==> src/rtl/fetch_unit.sv <==
// -----------------------------------------------------------------------------
// fetch_unit
//   Instruction-fetch initiator for a 6502-style core. It owns the program
//   counter and reads three bytes at the PC from a single-port byte memory
//   with one-cycle registered read latency. It decodes the instruction length
//   from the opcode and offers {op2, op1, opcode} to decode through a
//   valid/ready handshake. Single-byte stores from execute share the same
//   memory port. Branch/jump redirects reload the PC from any state.
//
// Ports
//   clk_i, rst_i        clock; asynchronous active-high reset
//   mem_addr_o          memory address (store address when granted, else PC)
//   mem_data_o          store byte
//   mem_we_o            memory write enable
//   mem_data_i          read data {addr+2, addr+1, addr}, one cycle after addr
//   instr_valid_o       instruction available to decode
//   instr_ready_i       decode accepts the instruction
//   instr_o             {op2, op1, opcode}
//   instr_len_o         instruction length, 1..3
//   instr_pc_o          address of the opcode
//   redirect_i          load redirect_pc_i into the PC (highest priority)
//   redirect_pc_i       new PC
//   st_req_i            store request, held until st_gnt_o
//   st_addr_i           store address
//   st_data_i           store byte
//   st_gnt_o            store issued on the memory port this cycle
// -----------------------------------------------------------------------------
module fetch_unit #(
  parameter int          MEM_ADDR_SIZE = 16,
  parameter int unsigned RESET_PC      = 0
) (
  input  logic                     clk_i,
  input  logic                     rst_i,
  output logic [MEM_ADDR_SIZE-1:0] mem_addr_o,
  output logic [7:0]               mem_data_o,
  output logic                     mem_we_o,
  input  logic [23:0]              mem_data_i,
  output logic                     instr_valid_o,
  input  logic                     instr_ready_i,
  output logic [23:0]              instr_o,
  output logic [1:0]               instr_len_o,
  output logic [MEM_ADDR_SIZE-1:0] instr_pc_o,
  input  logic                     redirect_i,
  input  logic [MEM_ADDR_SIZE-1:0] redirect_pc_i,
  input  logic                     st_req_i,
  input  logic [MEM_ADDR_SIZE-1:0] st_addr_i,
  input  logic [7:0]               st_data_i,
  output logic                     st_gnt_o
);

  typedef enum logic [1:0] {
    S_REQ   = 2'd0,  // address the opcode (or issue a store)
    S_RSP   = 2'd1,  // read data for pc is on mem_data_i
    S_VALID = 2'd2   // instruction presented to decode
  } state_t;

  state_t                   state;
  logic [MEM_ADDR_SIZE-1:0] pc;
  logic                     store_slot;

  // 6502 length decode, grouped by the cc column of the opcode matrix.
  function automatic logic [1:0] decode_len(input logic [7:0] op);
    logic [1:0] cc;
    logic [2:0] bbb;
    logic [2:0] aaa;
    cc  = op[1:0];
    bbb = op[4:2];
    aaa = op[7:5];
    decode_len = 2'd1;
    case (cc)
      2'b01: begin
        if (bbb == 3'b011 || bbb == 3'b110 || bbb == 3'b111) decode_len = 2'd3;
        else                                                  decode_len = 2'd2;
      end
      2'b10: begin
        case (bbb)
          3'b000, 3'b001, 3'b101: decode_len = 2'd2;
          3'b011, 3'b111:         decode_len = 2'd3;
          default:                decode_len = 2'd1;
        endcase
      end
      2'b00: begin
        if (bbb == 3'b000) begin
          // Column 0 mixes implied (BRK/RTI/RTS), JSR absolute and immediates.
          if (aaa == 3'b001)     decode_len = 2'd3;
          else if (aaa >= 3'b101) decode_len = 2'd2;
          else                    decode_len = 2'd1;
        end else begin
          case (bbb)
            3'b001, 3'b100, 3'b101: decode_len = 2'd2;
            3'b011, 3'b111:         decode_len = 2'd3;
            default:                decode_len = 2'd1;
          endcase
        end
      end
      default: decode_len = 2'd1;  // cc=11 is illegal on the 6502
    endcase
  endfunction

  // The port is free for a store while no read response is pending.
  assign store_slot = (state == S_REQ) || (state == S_VALID);

  // NOTE: every combinational output gets a default before any condition so
  // no path leaves it unassigned (which would infer a latch).
  always_comb begin
    st_gnt_o   = 1'b0;
    mem_we_o   = 1'b0;
    mem_addr_o = pc;
    mem_data_o = 8'h00;
    // Grant and write enable are held off while reset is asserted so a stray
    // store request cannot corrupt memory during reset.
    if (!rst_i && st_req_i && store_slot) begin
      st_gnt_o   = 1'b1;
      mem_we_o   = 1'b1;
      mem_addr_o = st_addr_i;
      mem_data_o = st_data_i;
    end
  end

  // NOTE: sequential state uses non-blocking assignments so every register
  // samples the pre-edge values and the later redirect override is clean.
  always_ff @(posedge clk_i or posedge rst_i) begin
    if (rst_i) begin
      state         <= S_REQ;
      pc            <= MEM_ADDR_SIZE'(RESET_PC);
      instr_valid_o <= 1'b0;
      instr_o       <= '0;
      instr_len_o   <= '0;
      instr_pc_o    <= '0;
    end else begin
      case (state)
        S_REQ: begin
          // A store occupies the port; the fetch read waits a cycle.
          if (!st_req_i) state <= S_RSP;
        end
        S_RSP: begin
          instr_o       <= mem_data_i;
          instr_pc_o    <= pc;
          instr_len_o   <= decode_len(mem_data_i[7:0]);
          instr_valid_o <= 1'b1;
          state         <= S_VALID;
        end
        S_VALID: begin
          if (instr_ready_i) begin
            pc            <= pc + MEM_ADDR_SIZE'(instr_len_o);
            instr_valid_o <= 1'b0;
            state         <= S_REQ;
          end
        end
        default: state <= S_REQ;
      endcase

      // Redirect wins over the sequential PC update; a coincident handshake
      // still consumes the instruction because valid drops either way.
      if (redirect_i) begin
        pc            <= redirect_pc_i;
        instr_valid_o <= 1'b0;
        state         <= S_REQ;
      end
    end
  end

endmodule

==> config.mk <==
export PLATFORM = ihp-sg13g2
export DESIGN_NAME = fetch_unit
export DESIGN_NICKNAME = d
export VERILOG_FILES = /design/src/rtl/fetch_unit.sv
export SDC_FILE = /design/constraint.sdc
export NUM_CORES = 1
export LEC_CHECK = 0
export BUFFER_PORTS_ARGS = -buffer_cell sg13g2_buf_4
export CAP_MARGIN = 20
export CELL_PAD_IN_SITES_DETAIL_PLACEMENT = 2
export CELL_PAD_IN_SITES_GLOBAL_PLACEMENT = 2
export CORE_ASPECT_RATIO = 1.5
export CORE_MARGIN = 25
export CORE_UTILIZATION = 34
export CTS_CLUSTER_SIZE = 4
export DETAILED_ROUTE_END_ITERATION = 7
export PLACE_DENSITY = 0.95
export SLEW_MARGIN = 15
export SYNTH_ARGS = -nofsm -noshare
export SYNTH_HDL_FRONTEND = slang
export SYNTH_SLANG_ARGS = --single-unit
==> constraint.sdc <==
create_clock -name clk_i -period 2.9 [get_ports clk_i]
set_input_delay 0.145 -clock clk_i [delete_from_list [all_inputs] [get_ports clk_i]]
set_output_delay 0.145 -clock clk_i [all_outputs]
set_load 0.03 [all_outputs]
# --- Word-level counts from Yosys, hierarchy flattened ---
# Index checks and enable logic that the tools add are counted.
op_classes:
  magnitude_cmp: 1
  n_reduce_logical: 18
  eq_ne: 13
  bitwise_logic: 0
  add_sub_neg: 1
  div: 0
  n_mul: 0
  shift: 0
  muxes: 20
ops:
  columns: ["operator", "count"]
  rows:
  - ["$mux W16", 4]
  - ["$add A16 B2 Y16", 1]
  - ["$eq A3 B3 Y1 const B", 4]
  - ["$mux W2", 6]
  - ["$pmux W2 S3", 2]
  - ["$mux W8", 1]
  - ["$pmux W2 S2", 2]
  - ["$eq A3 B1 Y1 const B", 2]
  - ["$ne A3 B3 Y1 const B", 2]
  - ["$reduce_and A2 Y1", 3]
  - ["$reduce_or A3 Y1", 2]
  - ["$eq A2 B1 Y1 const B", 2]
  - ["$eq A2 B2 Y1 const B", 2]
  - ["$logic_not A2 Y1", 2]
  - ["$mux W1", 4]
  - ["$reduce_bool A2 Y1", 2]
  - ["$eq A3 B2 Y1 const B", 1]
  - ["$ge A3 B3 Y1 const B", 1]
  - ["$logic_not A3 Y1", 1]
  - ["$logic_or A1 B1 Y1", 3]
  - ["$reduce_bool A3 Y1", 1]
  - ["$logic_and A1 B1 Y1", 2]
  - ["$pmux W1 S2", 1]
  - ["$reduce_or A2 Y1", 1]
  - ["$logic_not A1 Y1", 1]
word_totals:
  ram_bits: 0
  mem_bits_ro: 0
  latch_bits: 0
  mem_count: 0
  inputBits: 69
  regBits: 61

# --- Logic depth before layout (Yosys ltp) ---
# Gate-level depths: netlist of run 1.
logic_depth:
  word_depth: 5
  mapped_depth: 6
  mapped_depth_nobuf: 5

# --- Least setup slack after synthesis of run 1 ---
# OpenSTA, ideal clock, no wires.
synth_path:
  path_kind: "register -> output"
  startpoint: "reg state[0]"
  endpoint: "out mem_addr_o[12]"
  required_ns: 2.755
  t_arrival_ns: 0.980
  path_slack_ns: 1.775
  stages_incl_launch_ff: 5
  cell_sequence: "dfrbpq_1 -> nor3_1 -> buf_2 -> buf_1 -> o21ai_1"
synth_between:
  elab_chain_cells: 4
  elab_cells_between_ends: 5
  classes_between: "eq/ne (1); mux (1); reduce/logical (3)"
synth_lines:
  columns: ["item", "line", "text"]
  rows:
  - ["start, declared", "57", "state_t state;"]
  - ["start signal, assigned", "124", "state <= S_REQ;"]
  - ["start signal, assigned", "134", "if (!st_req_i) state <= S_RSP;"]
  - ["start signal, assigned", "141", "state <= S_VALID;"]
  - ["$eq A2 B2 Y1 / $logic_not A2 Y1 (equally long branches)", "101", "assign store_slot = (state == S_REQ) || (state == S_VALID);"]
  - ["$logic_or A1 B1 Y1 *", "101", null]
  - ["$logic_and A1 B1 Y1 *", "112", "if (!rst_i && st_req_i && store_slot) begin"]
  - ["$mux W16 *", "112", null]
  - ["end, declared", "34", "output logic [MEM_ADDR_SIZE-1:0] mem_addr_o,"]
# Mark *: on every way between the ends. The rest lies on a longest branch, timed or not.

# --- Worst setup path in the final report of run 1 ---
layout_path:
  startpoint: "in st_req_i"
  endpoint: "out mem_addr_o[6]"
layout_between:
  elab_chain_cells: 3
layout_lines:
  columns: ["item", "line", "text"]
  rows:
  - ["start, declared", "45", "input logic st_req_i,"]
  - ["$logic_and A1 B1 Y1 (2 in series)", "112", null]
  - ["$mux W16", "112", null]
# No other way between the ends.

==> results of run 1 <==
[cells in the mapped netlist, types with 2 or more instances]
master and number:
buf_1 6, inv_1 9, buf_4 4, xnor2_1 13
a21oi_1 2, and4_1 3, nor2b_1 2, nand3_1 2
mux2_1 54, nor3_1 8, nor2_1 9, nor4_2 3
buf_2 4, nor3_2 2, nand4_1 2, dfrbpq_1 61
xor2_1 4, and2_1 8, o21ai_1 26, nand2_1 26
[where the power goes]
part / switching [mW] / internal, mW
registers: 0.0757 / 1.34
clock network: 0.308 / 0.826
logic: 0.311 / 0.313
total: 0.695 / 2.48
[metal layers]
metal / GRT usage [%] / vias up
Metal1: - / 1262
Metal2: 18.2 / 1111
Metal3: 10.4 / 13
Metal4: 0 / 0
Metal5: 0 / -
[worst max-delay path, delay by kind of cell]
family,cells,cell delay (ns)
and+or+nand+nor,1,0.34
buffers and inverters,5,0.94
muxes,1,0.24
[kinds of logic after synthesis]
group	after synthesis
AO/OA/AOI/OAI	29
XOR/XNOR	17
buffers and inverters	23
flip-flops	61
multiplexers	54
AND/OR/NAND/NOR	69
[worst min path at each step]
stage / from / slack [ns] / end / cells after the start
3_5_place_dp: st_req_i / 0.28 / state[0] / 2
3_3_place_gp: st_req_i / 0.29 / state[0] / 2
5_1_grt: redirect_pc_i[3] / 0.009 / pc[3] / 3
4_1_cts: redirect_pc_i[13] / 0.006 / pc[13] / 3
6_report: redirect_pc_i[13] / 0.02 / pc[13] / 3
2_1_floorplan: st_req_i / 0.20 / state[0] / 1
[repair_timing]
| item | CTS | global route |
|---|---|---|
| endpoints found under the hold margin | 1 | 0 |
| setup buffers | 0 | 0 |
| hold buffers | 1 | 0 |
[layout by cell type, fill, tap and decap left out]
| master | netlist | routed |
|---|---|---|
| a21oi_1 | 2 | 2 |
| a22oi_1 | 1 | 1 |
| and2_1 | 8 | 8 |
| and4_1 | 3 | 3 |
| buf_1 | 6 | 24 |
| buf_16 | 0 | 16 |
| buf_4 | 4 | 137 |
| buf_8 | 0 | 1 |
| dfrbpq_1 | 61 | 61 |
| dlygate4sd3_1 | 0 | 1 |
| inv_1 | 9 | 12 |
| mux2_1 | 54 | 54 |
| nand2_1 | 26 | 26 |
| nand2_2 | 1 | 1 |
| nand3_1 | 2 | 2 |
| nand3b_1 | 1 | 1 |
| nand4_1 | 2 | 2 |
| nor2_1 | 9 | 9 |
| nor2b_1 | 2 | 2 |
| nor3_1 | 8 | 8 |
| nor3_2 | 2 | 2 |
| nor4_1 | 1 | 1 |
| nor4_2 | 3 | 3 |
| o21ai_1 | 26 | 26 |
| or3_1 | 1 | 1 |
| xnor2_1 | 13 | 13 |
| xor2_1 | 4 | 4 |
[registers in the layout (all words and copies together), names as in the netlist]
| signal | cells |
|---|---|
| instr_valid_o | 1 |
| state | 2 |
| instr_pc_o | 16 |
| pc | 16 |
| instr_len_o | 2 |
| instr_o | 24 |
[metrics by stage]
step	instance area [µm²]	power [mW]
after floorplan	5310	1.72
after global placement	7340	2.04
after detailed placement	7340	2.06
after CTS	8120	3.21
after global routing	8120	3.28
final	8120	3.17
[layout make-up]
class                      instances  area (µm²)
clock buffer                      17         749
fill                             909        7190
sequential                        61        2990
multi-input combinational        169        2140
inverter                           9        49.0
clock inverter                     3        16.3
timing repair buffer             162        2180
==> out/results.ini, run 1 <==
[synth]
synth_seq_cells=61
syn-num-nets=322
yosys.area.top_type=dfrbpq_1
synth_comb_area_leader=multiplexers
seq_area_frac_synth_pct=56.3
syn-instance-count=253
ys_warn_count=1
synth_simple_gate_area_share_pct=12.2
synth_area_mm2=0.00531
ys_types=25
netlist.area_leader.share_pct=56.3
synth_xor_area_share_pct=4.64
synth_flop_cell=dfrbpq_1
synth_mux_area_share_pct=18.4
synth.area.top_cells=dfrbpq_1, mux2_1, o21ai_1
syn_area_per_cell_um2=21.0
synth_compound_area_share_pct=4.99

[finish]
final_util_pct=53.0
syn_to_final_growth_pct=52.8
final_cells=421
antenna_cells=0
nets=489
drive_above_1_share_pct=38.0

[sta]
drv_slew=0
fin_setup_tns_ns=0
max_freq_ghz=0.552
drv_fanout=1
fin_crit_sh_pct=62.5
tightest_slew_ns=0.410
min_period_ns=1.81
relSlewSlack_pct=83.6
finalClockSkew_ns=0.00617
rsz0062_at_grt=false
setup_ws_ns=1.09
finalSetupViolCount=0
hold_viol=0
holdWs_ns=0.0197

[die]
n_tap_cell=0
die_height_um=203
io_pins=138
initial_core_util_pct=34.7
rows=40
core_area_mm2=0.0153
die_area_mm2=0.0309
die_w_um=152

[global_routing]
antenna_found_initial=0
grt_usage_pct=6.94
overflow=0
grt_first_pass_wirelength_um=22900
grt_start_max_net_pins=17
grt_pass1_vias=2722

[drt]
avgViaCountPerCell=5.67
wire_per_inst_um=36.7
routed.top_layer=Metal4
metal4_length_um=41
wl_metal3_um=6570
drt_iter0_markers=100
vias=2386
wl_metal2_um=8830
drc=0
dr.pass1.iters=4
wl_um=15400
drtAntennaViolNets=0

[clock_network]
cts_tree=done
clock-sinks=61
cts.repair.resized=0
cts.htree.levels=4
cts_max_path_buffers=2
cts_made_buffers=17
clock-root-buffer=buf_8
clk_pin_slew_ns=0.03
clk-insertion-delay-late_ns=0.29

[worst_setup_path]
max_stage_delay_ns=0.36
crit_start=st_req_i
cp.required_ns=2.76
r2r-end=instr_o[20]
r2r-start=state[0]
reg2reg_depth=5
crit_chain=dlygate4sd3_1 -> buf_4 -> inv_1 -> nor3_1 -> buf_1 -> mux2_1 -> buf_4
endpoint_kind=primary output
critPathArrivalTime_ns=1.67
slowest_stage=dlygate4sd3_1
path_max_fanout=8
reg2reg_slack_ns=1.37
critical_path.most_common_cell=buf_4
setup.worst_path.class=in -> out
crit_path_start_kind=primary input
crit_end=mem_addr_o[6]

[place]
dp_hpwl_um=12900
globalplace.congestion=0.578
place_inst=400
port_buffers=137
pre_cts_ws_ns=1.35

[power_and_ir_drop]
power_leakage_nw=518
peakVddDrop_v=0.00325
cellPowerDensity_mw_per_mm2=391

[status]
status=finished, violations left
violations=fanout limit

[flow_run]
drv_cap=0

[worst_hold_path]
hp-class=in -> reg

Power figures use the tool's default switching activity.
==> run 2, diff against run 1 <==
--- a/config.mk
+++ b/config.mk
@@ -5,16 +5,17 @@
 export SDC_FILE = /design/constraint.sdc
 export NUM_CORES = 1
 export LEC_CHECK = 0
+export ABC_AREA = 1
 export BUFFER_PORTS_ARGS = -buffer_cell sg13g2_buf_4
 export CAP_MARGIN = 20
 export CELL_PAD_IN_SITES_DETAIL_PLACEMENT = 2
 export CELL_PAD_IN_SITES_GLOBAL_PLACEMENT = 2
 export CORE_ASPECT_RATIO = 1.5
 export CORE_MARGIN = 25
-export CORE_UTILIZATION = 34
+export CORE_UTILIZATION = 30
 export CTS_CLUSTER_SIZE = 4
 export DETAILED_ROUTE_END_ITERATION = 7
-export PLACE_DENSITY = 0.95
+export PLACE_DENSITY = 0.9
 export SLEW_MARGIN = 15
 export SYNTH_ARGS = -nofsm -noshare
 export SYNTH_HDL_FRONTEND = slang
==> constraint.sdc (replaced) <==
create_clock -name clk_i -period 1.8 [get_ports clk_i]
set_input_delay 0.09 -clock clk_i [delete_from_list [all_inputs] [get_ports clk_i]]
set_output_delay 0.09 -clock clk_i [all_outputs]
set_load 0.03 [all_outputs]
==> run 2 against run 1 <==
  * The flow still finishes with violations (fanout limit)
  * Routed wire length rose by 19%
  * Register-to-register slack worse by 1.3 ns
  * Sequential power increased by 65%
  * First-iteration DRC count increased by 14%
  * Core utilization fell by 3.7 points
  * Non-clock buffer count up 43
  * Synthesized cell count rose by 30%
  * Critical path type is now reg -> reg
  * Critical endpoint is now pc[15]
  * Largest cell class unchanged
  * Largest power group unchanged
==> out/results.ini, run 2 <==
[sta]
tightest_slew_ns=0.442  ; +0.0313 ns
drv_fanout=1  ; unchanged
min_period_ns=1.71
setup_ws_ns=0.0899  ; -0.999 ns
relSlewSlack_pct=82.4  ; -1.2 points
finalClockSkew_ns=0.00404  ; -0.00213 ns
drv_slew=0  ; unchanged
fin_crit_sh_pct=95.0
finalSetupViolCount=0  ; unchanged
hold_viol=0  ; unchanged
max_freq_ghz=0.585

[drt]
wl_metal3_um=7600  ; +16%
wl_metal2_um=10600  ; +20%
wire_per_inst_um=34.3  ; -6.4%
drtAntennaViolNets=0  ; unchanged
dr.pass1.iters=4  ; unchanged
drc=0  ; unchanged
drt_iter0_markers=114  ; +14%
vias=3022  ; +27%
wl_um=18400  ; +19%
metal4_length_um=148  ; +260%
avgViaCountPerCell=5.65  ; -0.33%

[clock_network]
cts_tree=done
cts_made_buffers=17  ; unchanged
cts.htree.levels=4  ; unchanged
clock-sinks=61  ; unchanged
clk-insertion-delay-late_ns=0.30  ; about the same
clk_pin_slew_ns=0.03  ; about the same
cts_max_path_buffers=2  ; unchanged
clock-root-buffer=buf_8

[finish]
drive_above_1_share_pct=32.1  ; -5.9 points
largestRegisters=instr_o x24, instr_pc_o x16, pc x16
fill_cells=1101  ; +21%
syn_to_final_growth_pct=60.6
fin_area_mm2=0.00878  ; +8.1%
largest_register=instr_o
layout_commonest_cell=buf_4
largest_register_ffs=24  ; unchanged
final_cells=535  ; +27%
nets=603  ; +23%
final_cell_mix=buf_4, dfrbpq_1, a21oi_1
antenna_cells=0  ; unchanged

[worst_hold_path]
hp-class=in -> reg
holdPathStages=3  ; unchanged
holdCritStartpoint=redirect_pc_i[4]
holdPathEnd=pc[4]

[synth]
netlist.area_leader.share_pct=54.6  ; -1.6 points
synth_flop_cell=dfrbpq_1
synth_simple_gate_area_share_pct=14.5  ; +2.4 points
synth_xor_area_share_pct=1.33  ; -3.3 points
synth_mux_area_share_pct=6.30  ; -12 points
synth_most_common_cell=dfrbpq_1
syn-instance-count=329  ; +30%
syn_area_per_cell_um2=16.6  ; -21%
synth_comb_area_leader=compound AO/OA/AOI/OAI gates
synth_seq_cells=61  ; unchanged
synth_area_mm2=0.00547  ; +2.9%
synth_compound_area_share_pct=15.9  ; +11 points
ys_types=26  ; +4.0%
synth.area.top_cells=dfrbpq_1, a21oi_1, mux2_1
syn-num-nets=398  ; +24%
ys_warn_count=1  ; unchanged
synth_common_cells=dfrbpq_1, a21oi_1, nor2_1, inv_1, o21ai_1
seq_area_frac_synth_pct=54.6  ; -1.6 points
yosys.area.top_type=dfrbpq_1

[place]
port_buffers=137  ; unchanged
globalplace.congestion=0.587  ; +1.6%
pre_cts_ws_ns=-0.00662  ; -1.35 ns
dp_hpwl_um=13800  ; +7.4%
place_inst=484  ; +21%
dpl_cell_area_mm2=0.00757  ; +3.2%

[worst_setup_path]
cp.required_ns=1.98  ; -0.78 ns
path_max_fanout=4  ; -4
reg2reg_depth=13  ; +8
crit_path_start_kind=register
endpoint_kind=register
setup.worst_path.class=reg -> reg
r2r-end=pc[15]
r2r-start=instr_len_o[1]
reg2reg_slack_ns=0.09  ; -1.28 ns
critPathArrivalTime_ns=1.89  ; +0.22 ns

[power_and_ir_drop]
power_leakage_nw=635  ; +22%
cellPowerDensity_mw_per_mm2=626  ; +60%
peakVddDrop_v=0.00776  ; +140%

[die]
die_area_mm2=0.0345  ; +12%
n_tap_cell=0  ; unchanged
core_area_mm2=0.0178  ; +16%
rows=43  ; +7.5%
io_pins=138  ; unchanged
initial_core_util_pct=30.7  ; -3.9 points
die_height_um=215  ; +6.0%
die_w_um=160  ; +5.4%

[global_routing]
grt_start_max_net_pins=17  ; unchanged
overflow=0  ; unchanged
grt_first_pass_wirelength_um=27200  ; +19%
grt_usage_pct=7.43  ; +0.49 points
grt_pass1_vias=3400  ; +25%
antenna_found_initial=0  ; unchanged

[status]
status=finished, violations left
violations=fanout limit

[flow_run]
drv_cap=0  ; unchanged

==> run 2: cells by family (layout without fill, tap and decap cells) <==
| family | Yosys count | count (layout) |
|---|---|---|
| AO/OA/AOI/OAI | 92 | 92 |
| flip-flops | 61 | 61 |
| buffers and inverters | 54 | 260 |
| AND/OR/NAND/NOR | 98 | 98 |
| XOR/XNOR | 5 | 5 |
| multiplexers | 19 | 19 |
==> run 2: repair_timing <==
action | in CTS | in global routing
pin swaps | 0 | 6
hold buffers | 23 | 0
resized for setup | 0 | 4
endpoints found under the setup margin | 3 | 3
endpoints found under the hold margin | 23 | 0
setup buffers | 1 | 7
==> run 2: stage by stage <==
step | utilization (%) | total power [mW] | TNS [ns] | hold WS [ns]
after floorplan | - | 2.97 | 0 | 0.146
after global placement | 42.6 | 3.57 | 0 | 0.229
after detailed placement | 42.6 | 3.61 | -0.00662 | 0.229
after CTS | 49.0 | 5.51 | 0 | 0.000643
after global routing | 49.4 | 5.71 | -0.126 | 0.00743
final | 49.4 | 5.50 | 0 | 0.0197
==> run 2: where the power goes <==
part | internal, mW | total [mW] | switching (mW)
logic | 0.588 | 1.30 | 0.708
clock network | 1.33 | 1.85 | 0.515
registers | 2.22 | 2.35 | 0.136
==> run 2: worst max-delay path by stage <==
stage              startpoint  endpoint  slack (ns)  cells after the start
6_report       instr_len_o[1]    pc[15]        0.09                     13
5_1_grt                 pc[1]    pc[15]       -0.06                     13
4_1_cts        instr_len_o[0]    pc[15]        0.03                     13
3_5_place_dp   instr_len_o[0]    pc[15]      -0.007                     12
3_3_place_gp   instr_len_o[0]    pc[15]        0.07                     12
2_1_floorplan  instr_len_o[0]    pc[13]        0.05                     10
==> run 2: final cells by class <==
| class | count | area, µm² | share of cell area [%] |
|---|---|---|---|
| clock buffers | 17 | 749 | 8.53 |
| clock inverters | 3 | 16.3 | 0.186 |
| inverters | 35 | 214 | 2.44 |
| multi-input cells | 214 | 2080 | 23.7 |
| flip-flops and latches | 61 | 3000 | 34.1 |
| repair buffers | 205 | 2720 | 31.0 |
==> run 2: per-layer routing <==
layer   part of all wire [%]  GRT usage [%]
Metal4                  0.81              0
Metal2                    58           20.2
Metal5                     0              0
Metal3                    41           10.7
==> run 2: critical path, cell delays in order, from the launching register on <==
cell and delay [ns]:
dfrbpq_2 0.20, nor2_1 0.06, o21ai_1 0.12, nand4_1 0.11, buf_2 0.12, nor3_2 0.15, nand4_1 0.18, nor3_2 0.16
buf_1 0.13, nand4_1 0.14, nand2_1 0.06, nand3_1 0.08, nand2_1 0.05, nand2_1 0.04
==> run 3, diff against run 2 <==
--- a/config.mk
+++ b/config.mk
@@ -5,17 +5,15 @@
 export SDC_FILE = /design/constraint.sdc
 export NUM_CORES = 1
 export LEC_CHECK = 0
-export ABC_AREA = 1
 export BUFFER_PORTS_ARGS = -buffer_cell sg13g2_buf_4
-export CAP_MARGIN = 20
 export CELL_PAD_IN_SITES_DETAIL_PLACEMENT = 2
 export CELL_PAD_IN_SITES_GLOBAL_PLACEMENT = 2
 export CORE_ASPECT_RATIO = 1.5
 export CORE_MARGIN = 25
-export CORE_UTILIZATION = 30
+export CORE_UTILIZATION = 32
 export CTS_CLUSTER_SIZE = 4
 export DETAILED_ROUTE_END_ITERATION = 7
-export PLACE_DENSITY = 0.9
+export PLACE_DENSITY = 0.92
 export SLEW_MARGIN = 15
 export SYNTH_ARGS = -nofsm -noshare
 export SYNTH_HDL_FRONTEND = slang
==> run 3 against run 2 <==
  * The flow still finishes with violations (fanout limit)
  * Design area increased by 0.27%
  * Clock-buffer cell count unchanged
  * Worst hold slack got worse by 0.0039 ns
  * Power decreased by 5.2%
  * Largest cell class unchanged
  * Sequential share of layout area decreased by 0.17 points
  * Non-clock buffer count unchanged
  * Maximum frequency increased by 15%
  * Critical path depth decreased by 5
  * Clock power about the same
  * First-iteration DRC count increased by 25%
  * Cell count decreased by 13%
  * Sequential power decreased by 3%
==> out/results.ini, run 3 (same netlist as run 1, synthesis figures left out) <==
[sta]
holdWs_ns=0.0158  ; -0.00389 ns
rsz0062_at_grt=false
finalSetupViolCount=0  ; unchanged
max_freq_ghz=0.675  ; +15%
relSlewSlack_pct=86.7  ; +4.3 points
drv_slew=0  ; unchanged
drv_fanout=1  ; unchanged
finalClockSkew_ns=0.00561  ; +0.00157 ns
fin_setup_tns_ns=0  ; unchanged
min_period_ns=1.48  ; -0.229 ns
tightest_slew_ns=0.334  ; -0.107 ns
fin_crit_sh_pct=82.3  ; -13 points
hold_viol=0  ; unchanged

[finish]
nets=532  ; -12%
drive_above_1_share_pct=34.9  ; +2.8 points
fin_area_mm2=0.00880  ; +0.27%
syn_to_final_growth_pct=65.7
antenna_cells=0  ; unchanged
fill_cells=929  ; -16%
multi_input_area_mm2=0.00214  ; +3.0%
largest_register_ffs=24  ; unchanged
register_area_mm2=0.00299  ; -0.24%
final_cell_mix=buf_4, dfrbpq_1, mux2_1
largestRegisters=instr_o x24, instr_pc_o x16, pc x16
largest_register=instr_o
layout_commonest_cell=buf_4

[global_routing]
grt_first_pass_wirelength_um=25700  ; -5.4%
overflow=0  ; unchanged
grt_start_max_net_pins=17  ; unchanged
antenna_found_initial=0  ; unchanged
grt_pass1_vias=2955  ; -13%
grt_usage_pct=7.68  ; +0.25 points

[worst_setup_path]
cp.required_ns=1.71  ; -0.27 ns
critPathArrivalTime_ns=1.39  ; -0.50 ns
setup.worst_path.class=in -> out
reg2reg_depth=4  ; -9
path_max_fanout=8  ; +4
endpoint_kind=primary output
r2r-end=instr_o[1]
crit_path_start_kind=primary input
reg2reg_slack_ns=0.48  ; +0.39 ns
crit_start=st_req_i
r2r-start=state[0]

[drt]
dr.pass1.iters=4  ; unchanged
drc=0  ; unchanged
wl_um=17800  ; -3.0%
avgViaCountPerCell=5.73  ; +1.5%
drtAntennaViolNets=0  ; unchanged
wire_per_inst_um=38.4  ; +12%
vias=2661  ; -12%
drt_iter0_markers=142  ; +25%

[die]
io_pins=138  ; unchanged
n_tap_cell=0  ; unchanged
die_height_um=208  ; -3.5%
initial_core_util_pct=32.8  ; +2.0 points
die_w_um=155  ; -3.1%
rows=41  ; -4.7%
die_area_mm2=0.0323  ; -6.5%
core_area_mm2=0.0162  ; -8.8%

[power_and_ir_drop]
cellPowerDensity_mw_per_mm2=592  ; -5.5%
power_leakage_nw=548  ; -14%
peakVddDrop_v=0.00671  ; -14%

[clock_network]
clock-sinks=61  ; unchanged
clk-insertion-delay-late_ns=0.30  ; about the same
clock-root-buffer=buf_8
cts.htree.levels=4  ; unchanged
cts_setup_buffers=0  ; -1
cts_made_buffers=17  ; unchanged
clk_pin_slew_ns=0.03  ; about the same
cts_max_path_buffers=2  ; unchanged
cts_tree=done

[place]
dp_hpwl_um=13200  ; -4.8%
dpl_cell_area_mm2=0.00736  ; -2.8%
port_buffers=137  ; unchanged
globalplace.congestion=0.597  ; +1.8%

[flow_run]
drv_cap=0  ; unchanged

[worst_hold_path]
hp-class=in -> reg
holdCritStartpoint=mem_data_i[2]
holdPathEnd=instr_o[2]
holdPathStages=2  ; -1

[status]
status=finished, violations left
violations=fanout limit

-- run 3: final cells by class --
class,instances,area share [%]
Clock inverter,3,0.185
Timing Repair Buffer,205,32.4
Clock buffer,17,8.51
Sequential cell,61,33.9
Multi-Input combinational cell,169,24.4
Inverter,9,0.556
-- run 3: routing by layer --
layer | GRT usage, % | vias to the layer above | routed length [µm]
Metal2 | 21.6 | 1291 | 10600
Metal1 | - | 1354 | -
Metal4 | 0 | 0 | 113
Metal5 | 0 | - | 0
Metal3 | 10.4 | 16 | 7050
-- run 3: timing repair --
| action | in CTS | in global routing |
|---|---|---|
| hold endpoints to repair | 37 | 3 |
| resized for setup | 0 | 1 |
| hold buffers | 38 | 3 |
| endpoints found under the setup margin | 0 | 5 |
-- run 3: worst max-delay path by stage --
stage / endpoint / slack [ns] / cells past startpoint
floorplan: instr_len_o[0] / 0.43 / 1
global placement: mem_addr_o[10] / 0.53 / 4
detailed placement: mem_addr_o[9] / 0.46 / 5
CTS: mem_addr_o[11] / 0.10 / 7
global route: mem_addr_o[7] / 0.20 / 8
finish: mem_addr_o[9] / 0.32 / 8
-- run 3: critical path, stage by stage --
cell	delay, ns
dlygate4sd3_1	0.36
buf_4	0.10
inv_1	0.04
nor3_2	0.24
buf_1	0.24
buf_1	0.14
o21ai_1	0.07
buf_4	0.11
-- run 3: power breakdown --
part | switching, mW | internal [mW]
sequential | 0.131 | 2.16
clock | 0.498 | 1.33
combinational | 0.539 | 0.552
-- run 3: stage by stage --
step	total power [mW]	util (%)	setup slack [ns]	cells
2_1_floorplan	2.77	-	0.432	253
3_3_place_gp	3.29	45.4	0.527	403
3_5_place_dp	3.32	45.4	0.464	403
4_1_cts	5.22	53.9	0.101	461
5_1_grt	5.38	54.3	0.197	464
6_report	5.21	54.3	0.318	464
